[src/rtl/puf_challenge_reader.sv]
// Host-side reader for a serialized ring-oscillator PUF.
// Accepts a challenge, runs NUM_EVAL PUF evaluations, and returns a per-bit
// majority vote, an instability mask and a timeout flag.
module puf_challenge_reader #(
    parameter int NUM_EVAL = 5,
    parameter int TIMEOUT  = 1023,
    parameter int TO_W     = 16
) (
    input  logic       clk,
    input  logic       rst,
    input  logic       req_valid,
    output logic       req_ready,
    input  logic [7:0] req_challenge,
    output logic       puf_en,
    output logic       puf_rst,
    output logic [7:0] puf_chall,
    input  logic [7:0] puf_response,
    input  logic       puf_ready,
    output logic       rsp_valid,
    input  logic       rsp_ready,
    output logic [7:0] rsp_data,
    output logic [7:0] rsp_unstable,
    output logic       rsp_timeout
);

    typedef enum logic [1:0] {IDLE, PREP, WAIT, DONE} state_t;

    localparam logic [3:0]      NUM_EVAL_C = 4'(NUM_EVAL);
    localparam logic [3:0]      HALF_C     = 4'(NUM_EVAL / 2);
    localparam logic [TO_W-1:0] TIMEOUT_C  = TO_W'(TIMEOUT);

    state_t            state, state_d;
    logic [3:0]        eval_cnt, eval_cnt_d;
    logic [7:0][3:0]   ones, ones_d, ones_sum;
    logic [TO_W-1:0]   to_cnt, to_cnt_d;
    logic              ready_q;
    logic              capture;

    logic              req_ready_d, puf_en_d, puf_rst_d, rsp_valid_d, rsp_timeout_d;
    logic [7:0]        puf_chall_d, rsp_data_d, rsp_unstable_d;

    // A response only counts on a fresh rising edge of puf_ready.
    assign capture = puf_ready & ~ready_q;

    // State register.
    // NOTE: sequential state uses non-blocking assignments so every register
    // samples the pre-edge values, independent of statement order.
    always_ff @(posedge clk or posedge rst) begin
        if (rst) state <= IDLE;
        else     state <= state_d;
    end

    // Registered outputs, counters and the puf_ready edge detector.
    always_ff @(posedge clk or posedge rst) begin
        if (rst) begin
            req_ready    <= 1'b1;
            puf_en       <= 1'b0;
            puf_rst      <= 1'b1;
            puf_chall    <= 8'h00;
            rsp_valid    <= 1'b0;
            rsp_data     <= 8'h00;
            rsp_unstable <= 8'h00;
            rsp_timeout  <= 1'b0;
            eval_cnt     <= '0;
            ones         <= '0;
            to_cnt       <= '0;
            ready_q      <= 1'b0;
        end else begin
            req_ready    <= req_ready_d;
            puf_en       <= puf_en_d;
            puf_rst      <= puf_rst_d;
            puf_chall    <= puf_chall_d;
            rsp_valid    <= rsp_valid_d;
            rsp_data     <= rsp_data_d;
            rsp_unstable <= rsp_unstable_d;
            rsp_timeout  <= rsp_timeout_d;
            eval_cnt     <= eval_cnt_d;
            ones         <= ones_d;
            to_cnt       <= to_cnt_d;
            ready_q      <= puf_ready;
        end
    end

    // Next-state and next-output logic.
    always_comb begin
        // NOTE: every signal gets a hold-value default first so no path
        // through the case statement can infer a latch.
        state_d        = state;
        req_ready_d    = req_ready;
        puf_en_d       = puf_en;
        puf_rst_d      = puf_rst;
        puf_chall_d    = puf_chall;
        rsp_valid_d    = rsp_valid;
        rsp_data_d     = rsp_data;
        rsp_unstable_d = rsp_unstable;
        rsp_timeout_d  = rsp_timeout;
        eval_cnt_d     = eval_cnt;
        ones_d         = ones;
        to_cnt_d       = to_cnt;

        for (int i = 0; i < 8; i++) begin
            ones_sum[i] = ones[i] + {3'b000, puf_response[i]};
        end

        case (state)
            IDLE: begin
                req_ready_d = 1'b1;
                puf_rst_d   = 1'b1;
                puf_en_d    = 1'b0;
                if (req_valid && req_ready) begin
                    puf_chall_d = req_challenge;
                    eval_cnt_d  = '0;
                    ones_d      = '0;
                    req_ready_d = 1'b0;
                    state_d     = PREP;
                end
            end
            PREP: begin
                // Outputs for the first WAIT cycle are set up here.
                to_cnt_d  = '0;
                puf_rst_d = 1'b0;
                puf_en_d  = 1'b1;
                state_d   = WAIT;
            end
            WAIT: begin
                if (capture) begin
                    ones_d     = ones_sum;
                    eval_cnt_d = eval_cnt + 4'd1;
                    puf_en_d   = 1'b0;
                    puf_rst_d  = 1'b1;
                    if (eval_cnt + 4'd1 == NUM_EVAL_C) begin
                        state_d       = DONE;
                        rsp_valid_d   = 1'b1;
                        rsp_timeout_d = 1'b0;
                        for (int i = 0; i < 8; i++) begin
                            rsp_data_d[i]     = ones_sum[i] > HALF_C;
                            rsp_unstable_d[i] = (ones_sum[i] != 4'd0) && (ones_sum[i] != NUM_EVAL_C);
                        end
                    end else begin
                        state_d = PREP;
                    end
                end else if (to_cnt + 1'b1 == TIMEOUT_C) begin
                    state_d        = DONE;
                    rsp_valid_d    = 1'b1;
                    rsp_timeout_d  = 1'b1;
                    rsp_data_d     = 8'h00;
                    rsp_unstable_d = 8'hFF;
                    puf_en_d       = 1'b0;
                    puf_rst_d      = 1'b1;
                end else begin
                    to_cnt_d = to_cnt + 1'b1;
                end
            end
            DONE: begin
                if (rsp_valid && rsp_ready) begin
                    rsp_valid_d = 1'b0;
                    req_ready_d = 1'b1;
                    state_d     = IDLE;
                end
            end
            default: state_d = IDLE;
        endcase
    end

endmodule

[config.mk]
export PLATFORM = ihp-sg13g2
export DESIGN_NAME = puf_challenge_reader
export DESIGN_NICKNAME = d
export VERILOG_FILES = /design/src/rtl/puf_challenge_reader.sv
export SDC_FILE = /design/constraint.sdc
export NUM_CORES = 1
export LEC_CHECK = 0
export ABC_AREA = 1
export BUFFER_PORTS_ARGS = -buffer_cell sg13g2_buf_4
export CAP_MARGIN = 10
export CELL_PAD_IN_SITES_DETAIL_PLACEMENT = 0
export CELL_PAD_IN_SITES_GLOBAL_PLACEMENT = 1
export CORE_MARGIN = 24
export CORE_UTILIZATION = 25
export DETAILED_ROUTE_END_ITERATION = 16
export PLACE_DENSITY = 0.55
export SYNTH_ARGS = -nofsm -noshare
export SYNTH_HDL_FRONTEND = slang
export SYNTH_SLANG_ARGS = --single-unit
[constraint.sdc]
create_clock -name clk -period 3.2 [get_ports clk]
set_input_delay 0.32 -clock clk [delete_from_list [all_inputs] [get_ports clk]]
set_output_delay 0.32 -clock clk [all_outputs]
set_load 0.05 [all_outputs]
# --- Yosys cells after proc, flatten, opt, wreduce, memory -nomap -nowiden ---
# Cells that the tools add are included.
word_totals:
  reg_bits: 84
  input_bits: 21
  wordCells: 130
classes:
  add_sub_neg: 10
  order_cmp: 8
  eq_ne: 21
  muxes: 36
  n_bitwise: 2
  reduce_logical: 33
ops:
  columns: ["cell", "n"]
  rows:
  - ["$mux W32", 2]
  - ["$pmux W32 S2", 1]
  - ["$mux W8", 6]
  - ["$add A4 B1 Y4", 8]
  - ["$gt A4 B2 Y1 const B", 8]
  - ["$mux W16", 2]
  - ["$ne A4 B3 Y1 const B", 8]
  - ["$pmux W16 S2", 1]
  - ["$reduce_bool A4 Y1", 8]
  - ["$add A16 B1 Y16 const B", 1]
  - ["$eq A16 B10 Y1 const B", 1]
  - ["$reduce_and A3 Y1", 4]
  - ["$mux W1", 11]
  - ["$logic_and A1 B1 Y1", 10]
  - ["$mux W2", 5]
  - ["$ne A2 B2 Y1 const B", 5]
  - ["$reduce_bool A2 Y1", 5]
  - ["$mux W4", 2]
  - ["$pmux W2 S4", 1]
  - ["$pmux W4 S2", 1]
  - ["$ne A3 B3 Y1 const B", 2]
  - ["$pmux W1 S3", 2]
  - ["$reduce_and A2 Y1", 3]
  - ["$add A4 B1 Y4 const B", 1]
  - ["other kinds (10)", 12]

# --- Depth between registers and ports, before layout ---
# Gate-level depths: netlist (run 1).
logic_depth:
  depth_word: 5
  mapped_depth: 17
  mapped_depth_nobuf: 16

# --- Least setup slack after synthesis (run 1) ---
# Ideal clock, no wire load.
synth_path:
  path_kind: "register to register"
  startpoint: "reg to_cnt[0]"
  endpoint: "reg to_cnt[7]"
  arrival_time_ns: 1.692
  path_slack_ns: 1.381
  stages_incl_launch_ff: 15
  path_buffers: 2
  cell_sequence: "dfrbpq_1 nand2_2 nor2_2 nand4_1 nor3_2 nand4_1 nor3_2 nand2_1 xnor2_1 nand2_2 nand3_1 buf_4 nand2_2 buf_8 o21ai_1"
synth_via:
  elab_chain_cells: 4
  elab_cells_between_ends: 7
  classes_between: "add/sub (1); eq/ne (2); mux (3); reduce/logical (1)"
synth_rtl:
  columns: ["element", "line_no", "rtl"]
  rows:
  - ["start: declaration", "35", "logic [TO_W-1:0] to_cnt, to_cnt_d;"]
  - ["start signal: assignment", "79", "to_cnt <= to_cnt_d;"]
  - ["$add A16 B1 Y16 (*)", "142, 151", null]
  - ["$eq A16 B10 Y1 / $mux W16 (equally long branches)", "142", "end else if (to_cnt + 1'b1 == TIMEOUT_C) begin"]
  - ["$ne A2 B2 Y1 (no line) / $mux W16 (equally long branches)", null, null]
  - ["$reduce_and A3 Y1 (no line) / $pmux W16 S2 (equally long branches)", null, null]
# Every way passes the cells marked *; elsewhere a longest branch is shown, timed or not. The select of a mux whose other input is x is not followed.
# A chain may end at the register's enable or synchronous reset.

# --- Worst setup path in the final report (run 1) ---
layout_path:
  startpoint: "reg to_cnt[0]"
  endpoint: "reg to_cnt[4]"
# The elaborated chain is that of the path after synthesis.

==> results_dict.tcl, run 1 <==
set metrics [dict create \
    dp_slack_ps 666 \
    cp-start-kind "register" \
    drt_iter0_drc 98 \
    ff_latch_area_mm2 0.00412 \
    synth_flop_cell "dfrbpq_1" \
    finalNonFillerCells 604 \
    grt_max_degree 17 \
    reg2reg_slack_ps 870 \
    grt_pass1_wl_mm 23.6 \
    design.core.area_mm2 0.0306 \
    antenna_cells 0 \
    clockBufferDepth 2 \
    rsz0062_at_grt "no" \
    clock-sinks 84 \
    wirelength_mm 14.6 \
    place_congestion 0.515 \
    hp-start "puf_ready" \
    yosys-top-cells-area "dfrbpq_1, nand2_1, o21ai_1" \
    crit_required_ps 3360 \
    crit_chain "nand2_2 > nor2_2 > nand4_1 > nor3_2 > nand4_1 > nor3_2 > nand2_1 > xnor2_1 > nand2_2 > nand3_1 > buf_1 > nand2_2 > buf_1 > o21ai_1" \
    clk_pin_slew_worst_paths_ps 30 \
    drv_fanout 1 \
    fmax_mhz 430 \
    ys_types 29 \
    syn_area_per_cell_um2 15.3 \
    timing.rr.start "to_cnt[0]$_DFFE_PP0P_" \
    place_inst 575 \
    cts_resized 0 \
    post_cts.repair.setup_buffers 0 \
    critical-path-top-delay-family "simple AND/OR/NAND/NOR gates" \
    synth.top_cell.area_share 0.528 \
    fp.dieH_um 225 \
    setup_ws_ps 872 \
    yosys_warnings 1 \
    grt-ovfl-total 0 \
    relSlewSlack 0.865 \
    fillers 2068 \
    hold_end "ready_q$_DFF_PP0_" \
    syn_to_final_growth_pct 20.6 \
    worstPathMaxFanout 8 \
    worstRegToRegCells 14 \
    tightestPinTransition_ps 339 \
    critPathMaxStageDelay_ps 240 \
    port_buffers 49 \
    cts-root-buf "buf_8" \
    track_usage 0.0409 \
    outcome "complete, but fails checks" \
    hold-path-cell-count 1 \
    setup_viol 0 \
    peakVddDrop_mv 4.07 \
    layout_min_cycle_time_ps 2330 \
    detail_route.wl_per_cell_um 24.2 \
    drt_pass1_iterations 4 \
    die_x_um 225 \
    placed_area_mm2 0.00859 \
    antenna_found_initial 0 \
    synthesis.nets 530 \
    ys_ff_latch 84 \
    crit_path_frequent_cell "nand2_2" \
    finClkSkew_ps 3.78 \
    start_util 0.254 \
    drtAntennaViolNets 0 \
    hold_ws_ps 115 \
    die_area_mm2 0.0504 \
    cts_tree "built" \
    cap_viol_max_count 0 \
    fin_area_mm2 0.00940 \
    num_rows 46 \
    ctsHoldBuffers 0 \
    cp.arrival_ps 2490 \
    period_share 0.727 \
    path_class "register to register" \
    power.density_mw_per_mm2 454 \
    drive_gt1_frac 0.134 \
    h-tree-depth 4 \
    setup_tns_ps 0 \
    r2r-end "to_cnt[4]$_DFFE_PP0P_" \
    syn_area_mm2 0.00779 \
    syn_inst 509 \
    yosys.area.top_type "dfrbpq_1" \
    tap-cell-count 0 \
    via_count 3455 \
    drc 0 \
    cts-buffers-inserted 17 \
    finalMaxSlewViolations 0 \
    end_kind "register" \
    io_pins 50 \
    grt_pass1_vias 3658 \
    p_leak_nw 1370 \
    path_buf_inv 2 \
    violations "fanout limit" \
    hold_violations 0 \
    cpMaxStageDelayCell "dfrbpq_1" \
    hpwl_mm 11.2 \
    yosysSeqAreaShare 0.528 \
    clk_latency_ps 300 \
    multiInputGateArea_mm2 0.00311 \
    vias_per_cell 5.72 \
    hold_path.class "input port to register" \
    final_nets 615 \
]
==> registers in the layout (all words and copies together), names as in the netlist <==
| register | cells |
|---|---|
| puf_chall | 8 |
| to_cnt | 16 |
| rsp_valid | 1 |
| ones | 32 |
| rsp_data | 8 |
| ready_q | 1 |
| eval_cnt | 4 |
| puf_rst | 1 |
| state | 2 |
| rsp_unstable | 8 |
| puf_en | 1 |
| rsp_timeout | 1 |
| req_ready | 1 |
==> synthesized netlist by cell type (3+ instances only) <==
library cell and n:
o21ai_1 67, nand2b_1 11, mux2_1 8, nand3_1 26
nand2_1 95, xor2_1 8, nand4_1 3, nand3b_1 7
nor2_1 36, nor2b_1 5, inv_1 77, nor3_1 4
a21oi_1 22, nor2_2 4, dfrbpq_1 84, nand2_2 7
xnor2_1 22, buf_1 7
==> how the worst max path moves through the flow <==
| stage | startpoint | to | depth (start not counted) |
|---|---|---|---|
| floorplan | rst | eval_cnt[0]$_DFFE_PP0P_ | 1 |
| global placement | puf_ready | ones[18]$_DFFE_PP0P_ | 10 |
| detailed placement | puf_ready | ones[17]$_DFFE_PP0P_ | 10 |
| CTS | to_cnt[0]$_DFFE_PP0P_ | to_cnt[5]$_DFFE_PP0P_ | 14 |
| global route | to_cnt[0]$_DFFE_PP0P_ | to_cnt[4]$_DFFE_PP0P_ | 15 |
| finish | to_cnt[0]$_DFFE_PP0P_ | to_cnt[4]$_DFFE_PP0P_ | 14 |
==> metrics by stage <==
stage | utilization | total power (W)
2_1_floorplan | - | 0.00281
3_5_place_dp | 0.280 | 0.00319
5_1_grt | 0.307 | 0.00449
4_1_cts | 0.307 | 0.00432
3_3_place_gp | 0.280 | 0.00318
6_report | 0.307 | 0.00427
==> metal layers <==
metal	GRT usage	routed length, um
Metal2	0.0983	7560
Metal4	0	151
Metal5	0	0
Metal3	0.0683	6930
==> report_power, final <==
group / switching, W / internal, W
registers: 0.000127 / 0.00187
clock network: 0.000351 / 0.000759
logic: 0.000733 / 0.000421
total: 0.00121 / 0.00305
==> layout by cell type (no fill, tap or decap) <==
cell type	n
a21oi_1	22
inv_1	89
a221oi_1	1
xnor2_1	22
inv_4	1
nor2b_1	5
nand3b_1	7
mux2_1	8
nor2_2	4
nand2b_1	11
a21o_1	2
nor2_1	36
inv_2	1
nor4_1	1
a22oi_1	2
buf_16	16
buf_1	29
buf_4	49
nand2_2	7
o21ai_1	67
nor3_2	2
buf_8	1
xor2_1	8
nor3_1	4
nand4_1	3
nand3_1	26
or2_1	1
nand2_1	95
dfrbpq_1	84
==> worst register-to-register path: stages, from the launching register on <==
cell and delay, ps:
dfrbpq_1 240, nand2_2 100, nor2_2 120, nand4_1 220, nor3_2 180, nand4_1 240, nor3_2 140, nand2_1 90
xnor2_1 120, nand2_2 80, nand3_1 40, buf_1 170, nand2_2 170, buf_1 190, o21ai_1 110
==> kinds of logic (layout without fill, tap and decap cells) <==
kind of cell	after synthesis	after routing	synth area share
and+or+nand+nor	202	202	0.213
AOI/OAI and AO/OA	94	94	0.111
buffers and inverters	91	186	0.0729
DFF	84	84	0.528
xor gates and xnor gates	30	30	0.0559
muxes	8	8	0.0186
==> area by class of cell <==
| cell class | instances | area share |
|---|---|---|
| Clock buffer | 17 | 0.0797 |
| Clock inverter | 12 | 0.00695 |
| Inverter | 79 | 0.0465 |
| Multi-Input combinational cell | 334 | 0.331 |
| Sequential cell | 84 | 0.438 |
| Timing Repair Buffer | 78 | 0.0981 |
No activity file was read; power rests on OpenSTA's default activity.
==> inputs of run 2 (changes only) <==
PLACE_DENSITY = 0.56   (was 0.55)
clock period = 2.1 ns   (was 3.2 ns; I/O delays follow)
==> results_dict.tcl, run 2 (synthesized netlist as in run 1, its figures left out) <==
set metrics [dict create \
    outcome "complete, but fails checks" \
    violations "fanout limit" \
    tap-cell-count 0 \
    rsz0062_at_grt "no" \
    relSlewSlack 0.894 \
    setup_viol 0 \
    reg2reg_slack_ps 230 \
    layout_min_cycle_time_ps 1870 \
    final_nets 633 \
    die_x_um 225 \
    worstRegToRegCells 15 \
    hold_ws_ps 98.9 \
    cts_tree "built" \
    via_count 3533 \
    end_kind "register" \
    peakVddDrop_mv 6.18 \
    cap_viol_max_count 0 \
    wirelength_mm 15.1 \
    largest_reg_flops 32 \
    tightestPinTransition_ps 267 \
    drv_fanout 1 \
    grt-ovfl-total 0 \
    clockBufferDepth 2 \
    hold_violations 0 \
    startpoint "to_cnt[0]$_DFFE_PP0P_" \
    setup_tns_ps 0 \
    r2r-end "puf_en$_DFFE_PP0P_" \
    fp.dieH_um 225 \
    final_util 0.313 \
    die_area_mm2 0.0504 \
    drc 0 \
    worstPathMaxFanout 6 \
    design.core.area_mm2 0.0306 \
    regMostFlops "ones" \
    reg.largest.list "ones x32, to_cnt x16" \
    hpwl_mm 11.6 \
    final_cell_mix "nand2_1, inv_1, dfrbpq_1" \
    metal4_length_um 188 \
    syn_to_final_growth_pct 23.1 \
    port_buffers 49 \
    clock-sinks 84 \
    period_share 0.891 \
    cp-start-kind "register" \
    dp_slack_ps 152 \
    cts-buffers-inserted 17 \
    io_pins 50 \
    finClkSkew_ps 5.99 \
    fillers 2051 \
    wl_metal2_mm 8.01 \
    track_usage 0.0419 \
    h-tree-depth 4 \
    hold_path.class "input port to register" \
    drive_gt1_frac 0.146 \
    antenna_found_initial 0 \
    fmax_mhz 535 \
    finalNonFillerCells 622 \
    finalMaxSlewViolations 0 \
    cp.arrival_ps 2040 \
    clk_latency_ps 300 \
    num_rows 46 \
    crit_required_ps 2270 \
    wl_metal3_mm 6.93 \
    drtAntennaViolNets 0 \
    timing.rr.start "to_cnt[0]$_DFFE_PP0P_" \
    clk_pin_slew_worst_paths_ps 30 \
    setup_ws_ps 230 \
    place_congestion 0.500 \
    power.density_mw_per_mm2 686 \
    drt_pass1_iterations 4 \
    grt_max_degree 17 \
    grt_pass1_vias 3787 \
    vias_per_cell 5.68 \
    detail_route.wl_per_cell_um 24.3 \
    start_util 0.254 \
    cts-root-buf "buf_8" \
    place_inst 587 \
    grt_pass1_wl_mm 24.2 \
    antenna_cells 0 \
    p_leak_nw 1360 \
    drt_iter0_drc 135 \
    final_common_cell "nand2_1" \
    worstSetupEndpoint "puf_en$_DFFE_PP0P_" \
    path_class "register to register" \
]
==> run 2: cell types whose count changed in the layout (fill, tap and decap cells not counted), sizes merged <==
cell / previous run / this run
buf: 95 / 112
dlygate4sd3: 0 / 1
==> run 2: timing repair <==
item,in CTS,in global routing
gates resized for setup,0,0
hold buffers,1,0
setup buffers,0,5
setup endpoints to repair,0,20
endpoints found under the hold margin,1,0
==> run 2: layout make-up <==
type,count,area (um^2),share of cell area
clock buffers,17,749,0.0781
clock inverters,12,65.3,0.00681
inverters,79,437,0.0456
multi-input cells,334,3110,0.324
flip-flops and latches,84,4120,0.429
repair buffers,96,1120,0.117
==> run 2: worst min-delay path by stage <==
| stage | to | cells after the start | from |
|---|---|---|---|
| after floorplan | ready_q$_DFF_PP0_ | 0 | puf_ready |
| after global placement | rsp_unstable[4]$_DFFE_PP0P_ | 2 | rsp_unstable[4]$_DFFE_PP0P_ |
| after detailed placement | rsp_unstable[4]$_DFFE_PP0P_ | 2 | rsp_unstable[4]$_DFFE_PP0P_ |
| after CTS | puf_chall[3]$_DFFE_PP0P_ | 2 | req_challenge[3] |
| after global routing | puf_chall[7]$_DFFE_PP0P_ | 2 | req_challenge[7] |
| final | puf_chall[7]$_DFFE_PP0P_ | 2 | req_challenge[7] |
==> run 2: per-stage QoR <==
| step | area [um^2] | total power, W |
|---|---|---|
| after floorplan | 7790 | 0.00428 |
| after global placement | 8710 | 0.00490 |
| after detailed placement | 8710 | 0.00492 |
| after CTS | 9550 | 0.00665 |
| after global routing | 9600 | 0.00692 |
| final | 9600 | 0.00658 |
==> run 2: per-layer routing <==
metal | global-route usage | part of all wire | vias to the layer above
Metal3 | 0.0706 | 0.46 | 36
Metal5 | 0 | 0 | -
Metal4 | 0 | 0.012 | 0
Metal1 | - | - | 1910
Metal2 | 0.100 | 0.53 | 1587
==> run 2: worst max-delay path, cell delays in order (launching register included) <==
cell and delay [ps]:
dfrbpq_1 230, nand2_2 90, nor2_2 100, nand4_1 150, nor3_2 130, nand4_1 110, buf_1 120, nor3_2 100
nand2_1 80, xnor2_1 120, nand2_2 60, nand2_2 70, nor2_2 130, buf_2 140, nor2b_1 50, o21ai_1 70
==> run 2: report_power, final <==
group	internal, W	switching (W)	total, W
combinational	0.000692	0.00114	0.00183
sequential	0.00285	0.000195	0.00305
clock	0.00116	0.000548	0.00171
